--- src/rtl/mips_muldiv_pkg.sv ---
// Shared types for the iterative HI/LO multiply/divide unit.
package mips_muldiv_pkg;

    // Operation select driven by the core's decoder.
    typedef enum logic [2:0] {
        MULT  = 3'd0,
        MULTU = 3'd1,
        DIV   = 3'd2,
        DIVU  = 3'd3,
        MTHI  = 3'd4,
        MTLO  = 3'd5
    } muldiv_op_t;

    // Sequencer states: wait for work, iterate, apply signs and commit.
    typedef enum logic [1:0] {
        IDLE = 2'd0,
        CALC = 2'd1,
        FIX  = 2'd2
    } muldiv_state_t;

    // True for the four operations that run through the iterative datapath.
    function automatic logic is_arith_op(input muldiv_op_t o);
        return (o == MULT) || (o == MULTU) || (o == DIV) || (o == DIVU);
    endfunction

    // True for the operations that treat operands as two's complement.
    function automatic logic is_signed_op(input muldiv_op_t o);
        return (o == MULT) || (o == DIV);
    endfunction

    // True for the division operations.
    function automatic logic is_div_op(input muldiv_op_t o);
        return (o == DIV) || (o == DIVU);
    endfunction

endpackage

--- src/rtl/mips_muldiv_unit_step.sv ---
// One radix-2 step of the magnitude datapath, purely combinational.
// Multiply: {rem,quo} is the running product, quo shifting the multiplier
// out at the bottom while the partial sum grows into rem.
// Divide: {rem,quo} shifts left; quo carries the dividend in and collects
// quotient bits, rem holds the partial remainder (restoring algorithm).
module muldiv_step #(
    parameter int WIDTH = 32
) (
    input  logic             is_div,
    input  logic [WIDTH-1:0] d,
    input  logic [WIDTH-1:0] rem_in,
    input  logic [WIDTH-1:0] quo_in,
    output logic [WIDTH-1:0] rem_out,
    output logic [WIDTH-1:0] quo_out
);

    logic [WIDTH:0] sum;
    logic [WIDTH:0] shifted;
    logic           fits;

    // Select between a shift-add and a restoring shift-subtract step.
    always_comb begin
        sum     = {1'b0, rem_in} + (quo_in[0] ? {1'b0, d} : '0);
        shifted = {rem_in, quo_in[WIDTH-1]};
        fits    = (shifted >= {1'b0, d});
        rem_out = rem_in;
        quo_out = quo_in;
        if (is_div) begin
            // The partial remainder stays below d, so the W-bit difference
            // never loses a significant bit.
            if (fits) begin
                rem_out = shifted[WIDTH-1:0] - d;
                quo_out = {quo_in[WIDTH-2:0], 1'b1};
            end else begin
                rem_out = shifted[WIDTH-1:0];
                quo_out = {quo_in[WIDTH-2:0], 1'b0};
            end
        end else begin
            rem_out = sum[WIDTH:1];
            quo_out = {sum[0], quo_in[WIDTH-1:1]};
        end
    end

endmodule

--- src/rtl/mips_muldiv_unit.sv ---
// Iterative multiply/divide unit owning the HI/LO registers.
// Optional feature macro: MULDIV_EARLY_OUT_EN -- a mult/div whose op_b is
// zero skips the iteration phase and commits one cycle after acceptance.
module mips_muldiv_unit
    import mips_muldiv_pkg::*;
#(
    parameter int WIDTH          = 32,
    parameter int BITS_PER_CYCLE = 1
) (
    input  logic             clk,
    input  logic             reset_n,
    input  logic             clk_enable,
    input  logic             start,
    input  muldiv_op_t       op,
    input  logic [WIDTH-1:0] op_a,
    input  logic [WIDTH-1:0] op_b,
    output logic             busy,
    output logic             done,
    output logic [WIDTH-1:0] hi,
    output logic [WIDTH-1:0] lo
);

    localparam int ITER  = WIDTH / BITS_PER_CYCLE;
    localparam int CNT_W = $clog2(ITER + 1);

    muldiv_state_t    state_q, state_d;
    logic             busy_q, busy_d;
    logic             done_q, done_d;
    logic [WIDTH-1:0] hi_q, hi_d;
    logic [WIDTH-1:0] lo_q, lo_d;
    logic [CNT_W-1:0] cnt_q, cnt_d;
    logic [WIDTH-1:0] rem_q, rem_d;
    logic [WIDTH-1:0] quo_q, quo_d;
    logic [WIDTH-1:0] d_q, d_d;
    logic [WIDTH-1:0] a_q, a_d;
    logic             is_div_q, is_div_d;
    logic             neg_q, neg_d;
    logic             rem_neg_q, rem_neg_d;
    logic             zero_q, zero_d;

    logic             a_neg, b_neg;
    logic [WIDTH-1:0] abs_a, abs_b;
    logic [WIDTH-1:0] fix_quot, fix_rem;
    logic [2*WIDTH-1:0] prod_mag, fix_prod;

    logic [WIDTH-1:0] chain_rem [0:BITS_PER_CYCLE];
    logic [WIDTH-1:0] chain_quo [0:BITS_PER_CYCLE];

    // Conditional two's-complement negation of a WIDTH-bit value.
    function automatic logic [WIDTH-1:0] neg_if(input logic c, input logic [WIDTH-1:0] x);
        return c ? -x : x;
    endfunction

    assign chain_rem[0] = rem_q;
    assign chain_quo[0] = quo_q;

    // BITS_PER_CYCLE radix-2 steps cascaded within one CALC cycle.
    for (genvar g = 0; g < BITS_PER_CYCLE; g++) begin : g_step
        muldiv_step #(
            .WIDTH (WIDTH)
        ) u_step (
            .is_div  (is_div_q),
            .d       (d_q),
            .rem_in  (chain_rem[g]),
            .quo_in  (chain_quo[g]),
            .rem_out (chain_rem[g+1]),
            .quo_out (chain_quo[g+1])
        );
    end

    // Next-state and datapath selection for the sequencer.
    always_comb begin
        state_d   = state_q;
        busy_d    = busy_q;
        done_d    = 1'b0;
        hi_d      = hi_q;
        lo_d      = lo_q;
        cnt_d     = cnt_q;
        rem_d     = rem_q;
        quo_d     = quo_q;
        d_d       = d_q;
        a_d       = a_q;
        is_div_d  = is_div_q;
        neg_d     = neg_q;
        rem_neg_d = rem_neg_q;
        zero_d    = zero_q;

        // Operand magnitudes for an incoming request.
        a_neg = is_signed_op(op) & op_a[WIDTH-1];
        b_neg = is_signed_op(op) & op_b[WIDTH-1];
        abs_a = neg_if(a_neg, op_a);
        abs_b = neg_if(b_neg, op_b);

        // Signed results for the commit cycle.
        prod_mag = {rem_q, quo_q};
        fix_prod = neg_q ? -prod_mag : prod_mag;
        fix_quot = neg_if(neg_q, quo_q);
        fix_rem  = neg_if(rem_neg_q, rem_q);

        case (state_q)
            IDLE: begin
                if (start) begin
                    if (op == MTHI) begin
                        hi_d = op_a;
                    end else if (op == MTLO) begin
                        lo_d = op_a;
                    end else if (is_arith_op(op)) begin
                        is_div_d  = is_div_op(op);
                        d_d       = is_div_op(op) ? abs_b : abs_a;
                        quo_d     = is_div_op(op) ? abs_a : abs_b;
                        rem_d     = '0;
                        a_d       = op_a;
                        neg_d     = a_neg ^ b_neg;
                        rem_neg_d = a_neg;
                        zero_d    = (op_b == '0);
                        cnt_d     = '0;
                        busy_d    = 1'b1;
`ifdef MULDIV_EARLY_OUT_EN
                        state_d   = (op_b == '0) ? FIX : CALC;
`else
                        state_d   = CALC;
`endif
                    end
                end
            end
            CALC: begin
                rem_d = chain_rem[BITS_PER_CYCLE];
                quo_d = chain_quo[BITS_PER_CYCLE];
                cnt_d = cnt_q + CNT_W'(1);
                if (cnt_q == CNT_W'(ITER - 1)) begin
                    state_d = FIX;
                end
            end
            FIX: begin
                if (is_div_q) begin
                    // Divide by zero returns all ones and the raw dividend,
                    // independent of operand signs.
                    if (zero_q) begin
                        lo_d = '1;
                        hi_d = a_q;
                    end else begin
                        lo_d = fix_quot;
                        hi_d = fix_rem;
                    end
                end else begin
                    hi_d = fix_prod[2*WIDTH-1:WIDTH];
                    lo_d = fix_prod[WIDTH-1:0];
                end
                busy_d  = 1'b0;
                done_d  = 1'b1;
                state_d = IDLE;
            end
            default: begin
                busy_d  = 1'b0;
                state_d = IDLE;
            end
        endcase
    end

    // Sequencer and datapath registers; clk_enable low freezes everything.
    always_ff @(posedge clk or negedge reset_n) begin
        if (!reset_n) begin
            state_q   <= IDLE;
            busy_q    <= 1'b0;
            done_q    <= 1'b0;
            hi_q      <= '0;
            lo_q      <= '0;
            cnt_q     <= '0;
            rem_q     <= '0;
            quo_q     <= '0;
            d_q       <= '0;
            a_q       <= '0;
            is_div_q  <= 1'b0;
            neg_q     <= 1'b0;
            rem_neg_q <= 1'b0;
            zero_q    <= 1'b0;
        end else if (clk_enable) begin
            state_q   <= state_d;
            busy_q    <= busy_d;
            done_q    <= done_d;
            hi_q      <= hi_d;
            lo_q      <= lo_d;
            cnt_q     <= cnt_d;
            rem_q     <= rem_d;
            quo_q     <= quo_d;
            d_q       <= d_d;
            a_q       <= a_d;
            is_div_q  <= is_div_d;
            neg_q     <= neg_d;
            rem_neg_q <= rem_neg_d;
            zero_q    <= zero_d;
        end
    end

    assign busy = busy_q;
    assign done = done_q;
    assign hi   = hi_q;
    assign lo   = lo_q;

endmodule

--- config.mk ---
export PLATFORM = asap7
export DESIGN_NAME = mips_muldiv_unit
export DESIGN_NICKNAME = d
export VERILOG_FILES = /design/src/rtl/mips_muldiv_pkg.sv /design/src/rtl/mips_muldiv_unit_step.sv /design/src/rtl/mips_muldiv_unit.sv
export SDC_FILE = /design/constraint.sdc
export NUM_CORES = 1
export LEC_CHECK = 0
export BUFFER_PORTS_ARGS = -buffer_cell BUFx2_ASAP7_75t_R
export CELL_PAD_IN_SITES_DETAIL_PLACEMENT = 1
export CELL_PAD_IN_SITES_GLOBAL_PLACEMENT = 1
export CORE_MARGIN = 2
export CORE_UTILIZATION = 45
export CORNER = TC
export CTS_BUF_LIST = BUFx16f_ASAP7_75t_R
export DETAILED_ROUTE_END_ITERATION = 16
export PLACE_DENSITY = 0.91
export SLEW_MARGIN = 20
export SYNTH_ARGS = -nofsm -noshare
export SYNTH_HDL_FRONTEND = slang
export SYNTH_SLANG_ARGS = --single-unit
--- constraint.sdc ---
# times in ps, capacitances in fF
create_clock -name clk -period 580 [get_ports clk]
set_input_delay 29 -clock clk [delete_from_list [all_inputs] [get_ports clk]]
set_output_delay 29 -clock clk [all_outputs]
set_load 1 [all_outputs]
[Yosys cells after proc, flatten, opt, wreduce, memory -nomap -nowiden]
Index checks and enable logic that the tools add are counted.
Storage, ports and cells
  register bits: 206
Cells by class
  add/sub/neg operators: 8
  $lt $le $gt $ge: 1
  eq/ne operators: 15
  multiplexer cells: 50
  bitwise logic cells: 6
  reductions and logical operators: 16
Operators by type and width (count)
  $mux W32: 27
  $pmux W32 S2: 4
  $neg A32 Y32: 4
  $mux W64: 1
  $neg A64 Y64: 1
  $add A32 B33 Y33: 1
  $ge A33 B32 Y1: 1
  $logic_not A32 Y1: 1
  $sub A32 B32 Y32: 1
  $mux W6: 4
  $reduce_and A6 Y1: 4
  $ne A2 B2 Y1 const B: 7
  $pmux W6 S2: 1
  $mux W2: 5
  $add A6 B1 Y6 const B: 1
  $eq A3 B2 Y1 const B: 2
  $eq A3 B3 Y1 const B: 2
  $eq A6 B5 Y1 const B: 1
  $mux W1: 6
  $logic_or A1 B1 Y1: 5
  $reduce_and A5 Y1: 1
  $pmux W2 S2: 1
  $reduce_and A4 Y1: 1
  $reduce_bool A2 Y1: 2
  other kinds (9): 12

[Logic depth before layout (Yosys ltp)]
Gate-level depths: netlist of the first run.
  depth after elaboration: 10
  mapped depth: 18

[By module]
From an unflattened synthesis of the first run, not the netlist that was laid out.
Unflattened totals
  cell total of the unflattened synthesis: 2639
  area total of the unflattened synthesis: 324.886 sq um
By module, submodules not included
  mips_muldiv_unit: instances 1, cells each 1616, area each 216.134 sq um, sequential area each 78.090 sq um
  muldiv_step: instances 1, cells each 1023, area each 108.752 sq um, sequential area each 0.000 sq um

[Least setup slack after synthesis of the first run]
OpenSTA, ideal clock, no wires.
  path kind: register to register
  from: register quo_q[0]
  to: register rem_q[25]
  library setup time: 21.4 ps
  data arrival time: 592.5 ps
  path slack: -33.9 ps
  stages on the path, launching flop included: 19
  path buffers: 6
  path through: DFFASRHQNx1 > BUFx2 > BUFx2 > BUFx2 > BUFx2 > BUFx2 > BUFx2 > OR2x2 > FAx1 > INVx1 > AO21x1 > OA33x2 > AND3x1 > OA211x2 > OR4x1 > AND2x2 > OA22x2 > XNOR2x2 > AO221x1
Between the ends
  longest elaborated chain between the ends: 4
RTL lines
  from (decl): RTL line mips_muldiv_unit.sv:33  | logic [WIDTH-1:0] quo_q, quo_d;
  from (signal assigned): RTL line mips_muldiv_unit.sv:185  | quo_q <= quo_d;
  $mux W32: RTL line mips_muldiv_unit_step.sv:23  | sum = {1'b0, rem_in} + (quo_in[0] ? {1'b0, d} : '0);
  $add A32 B33 Y33: RTL line mips_muldiv_unit_step.sv:23
  $mux W32: RTL line mips_muldiv_unit_step.sv:28  | if (is_div) begin
  $pmux W32 S2: RTL line mips_muldiv_unit.sv:100  | case (state_q)
  to (signal assigned): RTL line mips_muldiv_unit.sv:184  | rem_q <= rem_d;
  to (decl): RTL line mips_muldiv_unit.sv:32  | logic [WIDTH-1:0] rem_q, rem_d;
Every way passes these cells.
A chain may end at the register's enable or synchronous reset.

[Final worst setup path of the first run]
  from: register quo_q[0]
  to: register rem_q[30]
Same word-level chain as after synthesis.

==> impl_metrics.ini, run 1 <==
[outcome]
status = finished, final reports clean

[timing]
fin_skew_ps = 8.77
slew_viol_final = 0
period_minus_slack_ps = 533
hold_slack_ps = 3.29
min_period_over_period_pct = 92.0
finalWorstSetupSlack_ps = 46.6
setup_viol = 0
max_freq_mhz = 1870
slew_headroom_pct = 23.3
rsz0062_at_grt = no
finalSetupTns_ps = 0
tightest_slew_ps = 245
hold_viol_final = 0

[clocking]
cts_buffer_depth = 3
worstSkewPairLatency_ps = 74
clockRootBuffer = BUFx16f
tritoncts = done
cts_resized = 0
htreeDepth = 1
ctsHoldBuffers = 41
cts_made_buffers = 15
clock_sinks = 206
clk_pin_slew_ps = 17
cts_setup_buffers = 0

[placement]
place_congestion = 0.649
io_buffers = 136
place.detailed.hpwl_um = 7870
dp_cells = 2998
postPlaceCellArea_um2 = 333
dp_slack_ps = 62.9

[power]
powerDensity_nw_per_um2 = 10800
pwr-share-clk_pct = 10.1
p_switching_mw = 1.61
peakVddDrop_mv = 4.41
seq_power_share_pct = 21.0
switching_share_pct = 43.6
p_total_mw = 3.69
power_frac_comb_pct = 68.9
cellInternalPower_mw = 2.08
p_leak_nw = 259

[floorplanning]
die_area_um2 = 921
fp-row-count = 96
die_w_um = 30.3
start_util_pct = 45.9
io_pins = 137
placeableCoreArea_um2 = 680
fp.dieH_um = 30.3

[synth]
synthArstFlopShare_pct = 100
yosysTopAreaCell = DFFASRHQNx1
synth-seq-cells = 206
syn_area_per_cell_um2 = 0.124
ys.flop_type = DFFASRHQNx1
ys_top_cells_by_area = DFFASRHQNx1 (25%), XNOR2x2 (11%), AO21x1 (7.5%)
syn_area_um2 = 312
synth-seq-area-share_pct = 25.0
synthDistinctLibCells = 46
netlist.area_leader.share_pct = 25.0
yosys_warnings = 1
syn-instance-count = 2515

[worst_hold_path]
min_path_type = primary input to async pin

[grt]
grt_pass1_vias = 24286
grt_pass1_wl_um = 14800
grt_max_degree = 79
gr-total-overflow = 0
grt_usage_pct = 12.7

[routing]
ant_nets = 0
dr.pass1.iters = 4
via_per_inst = 8.83
drt-wirelength-per-cell_um = 3.35
route.vias.total = 27088
drc = 0
drt-total-wl_um = 10300
drt_iter0_markers = 860

[critical_path]
critPathRequiredTime_ps = 632
critPathKind = flip-flop to flip-flop
reg2reg_depth = 12
endpoint_kind = flip-flop
r2r_setup_slack_ps = 47
crit_path_max_fanout = 57
start_kind = flip-flop
arrival_ps = 585

[flow_run]
drv_cap = 0

[finish]
diodes = 0
design_area_um2 = 343
area_delta_synth_final_pct = 9.71
fin_nets = 2891
drive_gt1_share_pct = 41.9
utilization_pct = 50.4
fin_cells = 3068
## cells in the final DEF (no fill, tap or decap), types with 23 or more instances in the layout
| master | n |
|---|---|
| OR3x1 | 86 |
| MAJx2 | 30 |
| BUFx2 | 176 |
| AND4x1 | 30 |
| OAI21x1 | 38 |
| AND2x2 | 134 |
| NAND2x1 | 154 |
| OR4x1 | 23 |
| XOR2x2 | 58 |
| AO32x1 | 32 |
| AO221x1 | 50 |
| DFFASRHQNx1 | 206 |
| BUFx3 | 96 |
| OR2x2 | 77 |
| AOI21x1 | 31 |
| NOR2x1 | 158 |
| TIEHIx1 | 206 |
| AO21x1 | 269 |
| XNOR2x2 | 216 |
| INVx1 | 185 |
| OA211x2 | 106 |
| OA21x2 | 184 |
| AND3x1 | 92 |
## worst paths after layout
kind | from | end
min in group clk | op_a[3] | a_q[3]
worst min register to register | hi[21] | hi[21]
max in group asynchronous | reset_n | rem_q[22]
worst min-delay path | reset_n | quo_q[22]
worst max-delay path | quo_q[0] | rem_q[30]
worst max register to register | quo_q[0] | rem_q[30]
## critical path, stage by stage, from the launching register on
cell and delay, ps:
DFFASRHQNx1 62, BUFx6f 30, BUFx10 33, NOR2x1 36, XNOR2x2 45, AO32x1 44
OR3x1 33, AO221x1 36, AND3x1 28, AO21x1 34, AO21x1 27, XOR2x2 32
AO221x1 27
## power groups by stage
stage               sequential [mW]  combinational (mW)  clock (mW)
finish                        0.774                2.54       0.372
global route                  0.779                2.61       0.383
CTS                           0.767                2.50       0.370
detailed placement            0.774                2.49           0
global placement              0.768                2.44           0
floorplan                     0.690                2.16           0
## logic make-up (layout without fill, tap and decap cells)
family | Yosys count | in the layout | synth area share, %
fa+ha+maj | 32 | 32 | 1.39
flops | 206 | 206 | 25.0
other cells | 1 | 206 | 0.0140
buf+inv | 394 | 501 | 7.49
simple gates | 794 | 794 | 23.0
compound gates | 812 | 812 | 28.9
xor+xnor | 276 | 276 | 14.2
## synth_stat cells, types with 19 or more instances
| cell type | n |
|---|---|
| AO21x1 | 269 |
| XNOR2x2 | 216 |
| DFFASRHQNx1 | 206 |
| BUFx2 | 201 |
| INVx1 | 185 |
| OA21x2 | 184 |
| NOR2x1 | 158 |
| NAND2x1 | 154 |
| AND2x2 | 134 |
| OA211x2 | 106 |
| AND3x1 | 92 |
| OR3x1 | 86 |
| OR2x2 | 77 |
| XOR2x2 | 58 |
| AO221x1 | 50 |
| OAI21x1 | 38 |
| AO32x1 | 32 |
| AOI21x1 | 31 |
| AND4x1 | 30 |
| MAJx2 | 30 |
| OR4x1 | 23 |
| OA22x2 | 22 |
| AO22x1 | 19 |
## layer usage
| layer | routed length (um) | GRT usage [%] | vias up |
|---|---|---|---|
| M1 | - | - | 9185 |
| M6 | 17 | 0.0196 | 2 |
| M3 | 5110 | 26.8 | 2568 |
| M2 | 3090 | 27.2 | 15011 |
| M4 | 1690 | 4.94 | 314 |
| M7 | 7 | 0.0781 | - |
| M5 | 365 | 2.65 | 8 |
## area by class of cell
cell class | instances | area [um^2]
clock inverters | 11 | 1.25
clock buffers | 15 | 4.81
repair buffers | 286 | 23.3
inverters | 189 | 8.37
flip-flops and latches | 206 | 78.1
well taps | 241 | 7.03
fillers | 4691 | 338
tie cells | 206 | 9.01
multi-input cells | 1914 | 211
## flip-flops by register name (all words and copies together) (netlist names)
register and cells:
a_q 32, d_q 32, hi 32, lo 32, quo_q 32, rem_q 32, cnt_q 6, state_q 2
busy 1, done 1, is_div_q 1, neg_q 1, rem_neg_q 1, zero_q 1
(Power assumes the default switching activity.)
==> run 2: changes to the inputs <==
--- a/config.mk
+++ b/config.mk
@@ -14,6 +14,7 @@
 export CTS_BUF_LIST = BUFx16f_ASAP7_75t_R
 export DETAILED_ROUTE_END_ITERATION = 16
 export PLACE_DENSITY = 0.91
+export RECOVER_POWER = 100
 export SLEW_MARGIN = 20
 export SYNTH_ARGS = -nofsm -noshare
 export SYNTH_HDL_FRONTEND = slang
==> run 2 against run 1 <==
- the run now ends with max-slew violations unresolved
- count of clock-buffer cells in the layout stayed put
- sequential cell count stayed put
- via count is 0.37% higher
- clock power hardly changed
- sequential share of layout area hardly changed
- clock skew is 0.46 ps higher
- total power hardly changed
- setup slack worse by 18 ps
- combinational power hardly changed
- worst hold slack better by 5.8 ps
- wire length is 0.12% higher
- critical path type unchanged
- largest power group unchanged
==> impl_metrics.ini, run 2 (synthesis results as in run 1) <==
[routing]
wl_m2_um = 3060
drt-wirelength-per-cell_um = 3.35
dr_wl_m4_um = 1730
route.vias.total = 27187
drc = 0
top_layer_used = M7
drt-total-wl_um = 10300
dr.pass1.iters = 4
via_per_inst = 8.86
wl_m3_um = 5140
drt_iter0_markers = 791
ant_nets = 0

[power]
peakVddDrop_mv = 4.38
p_leak_nw = 257
seq_power_share_pct = 21.0
pwr-share-clk_pct = 10.1
cellInternalPower_mw = 2.07
p_total_mw = 3.69
p_switching_mw = 1.61
power_frac_comb_pct = 68.9
switching_share_pct = 43.7
powerDensity_nw_per_um2 = 10800

[timing]
min_period_over_period_pct = 95.1
slew_viol_final = 79
period_minus_slack_ps = 552
rsz0062_at_grt = no
max_freq_mhz = 1810
slew_headroom_pct = -20.3
hold_viol_final = 0
finalSetupTns_ps = 0
fin_skew_ps = 9.23
tightest_slew_ps = 385
setup_viol = 0

[grt]
grt_usage_pct = 12.7
gr-total-overflow = 0
grt_pass1_wl_um = 14800
grt_pass1_vias = 24286
grt_max_degree = 79

[floorplanning]
die_area_um2 = 921
die_w_um = 30.3
fp-row-count = 96
fp.dieH_um = 30.3
start_util_pct = 45.9
placeableCoreArea_um2 = 680
io_pins = 137

[finish]
fin_cells = 3068
drive_gt1_share_pct = 41.7
area_delta_synth_final_pct = 9.48
diodes = 0
most-common-layout-cells = AO21x1 (269), XNOR2x2 (216), DFFASRHQNx1 (206), TIEHIx1 (206), BUFx2 (194)
utilization_pct = 50.3
final_common_cell = AO21x1
fillCellCount = 4699
fin_nets = 2891

[clocking]
cts_resized = 0
htreeDepth = 1
worstSkewPairLatency_ps = 75
clk_pin_slew_ps = 16
tritoncts = done
cts_buffer_depth = 3
clockRootBuffer = BUFx16f
clock_sinks = 206
cts_made_buffers = 15

[worst_hold_path]
min_path_type = primary input to flip-flop
min_path_cells = 3

[critical_path]
critPathLaunch = quo_q[0]
critPathKind = flip-flop to flip-flop
endpoint_kind = flip-flop
reg2reg_depth = 11
critPathRequiredTime_ps = 631
r2r-end = hi[29]
r2r_setup_slack_ps = 28
reg2reg_from = quo_q[0]
crit_path_max_fanout = 15
crit_path_end = hi[29]
start_kind = flip-flop
arrival_ps = 603

[placement]
io_buffers = 136
place.detailed.hpwl_um = 7870
place_congestion = 0.649
dp_cells = 2998

[flow_run]
drv_cap = 0

[outcome]
violations = max-slew violations
status = finished, violations left
## run 2: cell count changes in the layout (fill, tap and decap cells not counted)
cell	delta
BUFx2	+18
BUFx3	-11
BUFx6f	-6
INVx1	+2
INVx2	-2
BUFx5	-1
OR3x1	+1
OR3x2	-1
OR4x1	+1
OR4x2	-1
## run 2: timing repair
action / 4_1_cts / 5_1_grt
hold endpoints to repair: 99 / 0
hold buffers: 41 / 0
setup buffers: 0 / 0
## run 2: area by class of cell
type / count / area [um^2] / share of cell area, %
Clock buffer: 15 / 4.81 / 1.41
Clock inverter: 11 / 1.25 / 0.367
Inverter: 189 / 8.34 / 2.44
Multi-Input combinational cell: 1914 / 211 / 61.6
Sequential cell: 206 / 78.1 / 22.8
Tap cell: 241 / 7.03 / 2.05
Tie cell: 206 / 9.01 / 2.63
Timing Repair Buffer: 286 / 22.7 / 6.62
## run 2: how the worst min path moves through the flow
stage / to / start / slack, ps
floorplan: a_q[0] / reset_n / 8
CTS: quo_q[22] / reset_n / 0.2
finish: a_q[3] / op_a[3] / 9
global route: a_q[31] / op_a[31] / 6
global placement: a_q[14] / reset_n / 45
detailed placement: a_q[14] / reset_n / 45
## run 2: stage by stage
step	worst slack, ps	area (um^2)	hold slack [ps]
2_1_floorplan	6.97	321	7.84
3_3_place_gp	73.5	333	44.6
3_5_place_dp	62.9	333	44.8
4_1_cts	58.7	342	0.229
5_1_grt	25.1	342	6.04
6_report	28.3	342	9.08
## run 2: critical path, cell delays in order, from the launching register on
cell and delay (ps):
DFFASRHQNx1 55, BUFx2 44, AND5x1 61, AND5x1 80, AND4x1 55, AND4x1 50, AND5x1 58, AO21x1 26
XNOR2x2 38, AOI21x1 12, AO21x1 21, OA21x2 22
## run 2: metal layers
metal  vias to the layer above  global-route usage (%)
M7                           -                  0.0781
M6                           2                  0.0196
M5                           4                    2.65
M4                         294                    4.94
M3                        2677                    26.8
M2                       15025                    27.2
M1                        9185                       -
## run 2: power groups by stage
| stage | Clock [mW] | Combinational, mW | Sequential [mW] |
|---|---|---|---|
| floorplan | 0 | 2.16 | 0.690 |
| global placement | 0 | 2.44 | 0.768 |
| detailed placement | 0 | 2.49 | 0.774 |
| CTS | 0.370 | 2.50 | 0.767 |
| global route | 0.383 | 2.61 | 0.779 |
| finish | 0.373 | 2.54 | 0.773 |
==> run 3: changes to the inputs <==
--- a/config.mk
+++ b/config.mk
@@ -5,6 +5,7 @@
 export SDC_FILE = /design/constraint.sdc
 export NUM_CORES = 1
 export LEC_CHECK = 0
+export ABC_AREA = 1
 export BUFFER_PORTS_ARGS = -buffer_cell BUFx2_ASAP7_75t_R
 export CELL_PAD_IN_SITES_DETAIL_PLACEMENT = 1
 export CELL_PAD_IN_SITES_GLOBAL_PLACEMENT = 1
@@ -18,4 +19,6 @@
 export SLEW_MARGIN = 20
 export SYNTH_ARGS = -nofsm -noshare
 export SYNTH_HDL_FRONTEND = slang
+export SYNTH_HIERARCHICAL = 1
+export SYNTH_MINIMUM_KEEP_SIZE = 0
 export SYNTH_SLANG_ARGS = --single-unit
==> run 3 against run 2 <==
- the run still ends with max-slew violations unresolved
- area after synthesis increased by 19%
- non-clock buffer count decreased by 47
- sequential cell count unchanged
- clock skew decreased by 1.9 ps
- wire length increased by 18%
- fmax increased by 4.9%
- count of clock-buffer cells in the layout unchanged
- critical path depth increased by 2
- via count increased by 14%
- global-route usage increased by 0.23 points
==> impl_metrics.ini, run 3 <==
[critical_path]
start_kind = flip-flop
arrival_ps = 576
worst-path-buf-inv = 3
critPathRequiredTime_ps = 630
critPathKind = flip-flop to flip-flop
crit_path_max_fanout = 14
r2r_setup_slack_ps = 54
cpPeakStageDelay_ps = 92
path_cells = INVx1 -> INVx1 -> NAND2x1 -> OAI21x1 -> OAI21x1 -> AOI21x1 -> OAI21x1 -> AOI21x1 -> BUFx2 -> AOI21x1 -> NAND2x1 -> NAND2x2 -> AO22x1
reg2reg_depth = 13
r2r-end = rem_q[30]
critPathTopFamily = compound AO/OA/AOI/OAI gates
slowest_stage = DFFASRHQNx1
reg2reg_from = rem_q[1]
endpoint_kind = flip-flop

[routing]
dr_wl_m4_um = 2020
route.vias.total = 30861
drt-total-wl_um = 12100
drt_iter0_markers = 599
via_per_inst = 8.21
dr.pass1.iters = 7
ant_nets = 0
drt-wirelength-per-cell_um = 3.22
wl_m2_um = 3760
drc = 0
wl_m3_um = 5880

[finish]
fillCellCount = 5740
regArea_um2 = 78.1
diodes = 0
design_area_um2 = 396
most-common-layout-cells = INVx1 (437), NOR2x1 (390), NAND2x1 (340)
fin_cells = 3759
fin_nets = 3558
area_delta_synth_final_pct = 6.26
multiInputGateArea_um2 = 256
final_common_cell = INVx1
drive_gt1_share_pct = 22.3
utilization_pct = 48.2

[synth]
yosys_warnings = 33
syn_area_per_cell_um2 = 0.116
synth_most_common_cell = INVx1
syn_area_um2 = 373
synth-seq-area-share_pct = 20.9
ys_top_cells_by_area = DFFASRHQNx1 (21%), AOI21x1 (9.8%), NOR2x1 (9.1%)
yosysTopAreaCell = DFFASRHQNx1
netlist.area_leader.share_pct = 20.9
ys_top_cells_by_count = INVx1 (440), NOR2x1 (389), NAND2x1 (340)
synthArstFlopShare_pct = 100
ys.flop_type = DFFASRHQNx1
synth-seq-cells = 206
syn-instance-count = 3205
synthDistinctLibCells = 52

[outcome]
status = finished, violations left
violations = max-slew violations

[floorplanning]
die_area_um2 = 1070
io_pins = 137
fp.dieH_um = 32.8
placeableCoreArea_um2 = 822
start_util_pct = 45.4
fp-row-count = 106
die_w_um = 32.8

[grt]
grt_pass1_vias = 27588
grt_usage_pct = 12.9
gr-total-overflow = 0
grt_pass1_wl_um = 17200
grt_max_degree = 86

[clocking]
cts_resized = 0
cts_setup_buffers = 0
clk_pin_slew_ps = 19
tritoncts = done
clock_sinks = 206
htreeDepth = 1
worstSkewPairLatency_ps = 72
cts_buffer_depth = 3
cts_made_buffers = 14
clockRootBuffer = BUFx16f

[timing]
setup_viol = 0
tightest_slew_ps = 459
hold_slack_ps = 3.82
hold_viol_final = 0
max_freq_mhz = 1900
period_minus_slack_ps = 526
finalWorstSetupSlack_ps = 54.2
finalSetupTns_ps = 0
min_period_over_period_pct = 90.7
slew_headroom_pct = -43.5
fin_skew_ps = 7.33
rsz0062_at_grt = no
slew_viol_final = 181

[placement]
postPlaceCellArea_um2 = 388
io_buffers = 136
place.detailed.hpwl_um = 9650
dp_slack_ps = 84.7
dp_cells = 3689
place_congestion = 0.642

[power]
p_total_mw = 5.51
powerDensity_nw_per_um2 = 13900
peakVddDrop_mv = 6.13
p_leak_nw = 304

[flow_run]
drv_cap = 0

[worst_hold_path]
min_path_type = primary input to flip-flop
min_path_cells = 4
hold_path_end = quo_q[28]
min-delay-start = op_b[28]
==> run 3: changes by cell type after synthesis, sizes merged, moves of 68 or more <==
cell   delta
XOR2     +70
OA211   -104
INV     +277
AOI21   +281
OAI21   +238
OR2      -68
NOR2    +257
OA21     -72
XNOR2   -186
NAND2   +236
==> run 3: power by group <==
| group | internal (mW) | leakage [nW] | total [mW] | switching (mW) |
|---|---|---|---|---|
| clock network | 0.186 | 8.55 | 0.362 | 0.176 |
| registers | 0.670 | 34.8 | 0.891 | 0.220 |
| logic | 1.52 | 261 | 4.25 | 2.74 |
==> run 3: timing repair <==
item,CTS,global route
endpoints found under the setup margin,0,0
hold endpoints to repair,112,10
hold buffers,43,2
==> run 3: layer usage <==
| layer | vias up | part of all wire (%) | GRT usage (%) |
|---|---|---|---|
| M7 | - | 0.083 | 0.0983 |
| M2 | 17111 | 31 | 28.0 |
| M3 | 2678 | 49 | 26.6 |
| M6 | 2 | 0.12 | 0.0912 |
| M1 | 10770 | - | - |
| M4 | 282 | 17 | 5.68 |
| M5 | 18 | 3.5 | 2.41 |
==> run 3: worst register-to-register path, delay by kind of cell (launching register included) <==
kind	cells	stage delay [ps]
and+or+nand+nor	3	61
buffers and inverters	3	147
DFF	1	92
AOI/OAI and AO/OA	7	204
==> run 3: cell type report <==
| class | count | share of cell area (%) |
|---|---|---|
| Timing Repair Buffer | 239 | 4.61 |
| Inverter | 466 | 5.26 |
| Multi-Input combinational cell | 2352 | 64.7 |
| Clock buffer | 15 | 1.21 |
| Clock inverter | 9 | 0.302 |
| Sequential cell | 206 | 19.7 |
| Tie cell | 206 | 2.27 |
| Tap cell | 266 | 1.96 |
==> run 3: logic make-up after synthesis <==
family                     synth area share, %
DFF                                       20.9
AOI/OAI and AO/OA                         32.2
buffers and inverters                     10.3
other                                   0.0117
and+or+nand+nor                           29.5
adders and majority gates                0.180
xor gates and xnor gates                  6.89
==> run 3: worst max-delay path by stage <==
stage	start	to	cells past startpoint
2_1_floorplan	quo_q[0]	rem_q[19]	17
3_3_place_gp	rem_q[12]	rem_q[23]	15
3_5_place_dp	rem_q[12]	rem_q[23]	15
4_1_cts	rem_q[12]	rem_q[23]	15
5_1_grt	quo_q[0]	rem_q[17]	14
6_report	rem_q[1]	rem_q[30]	13
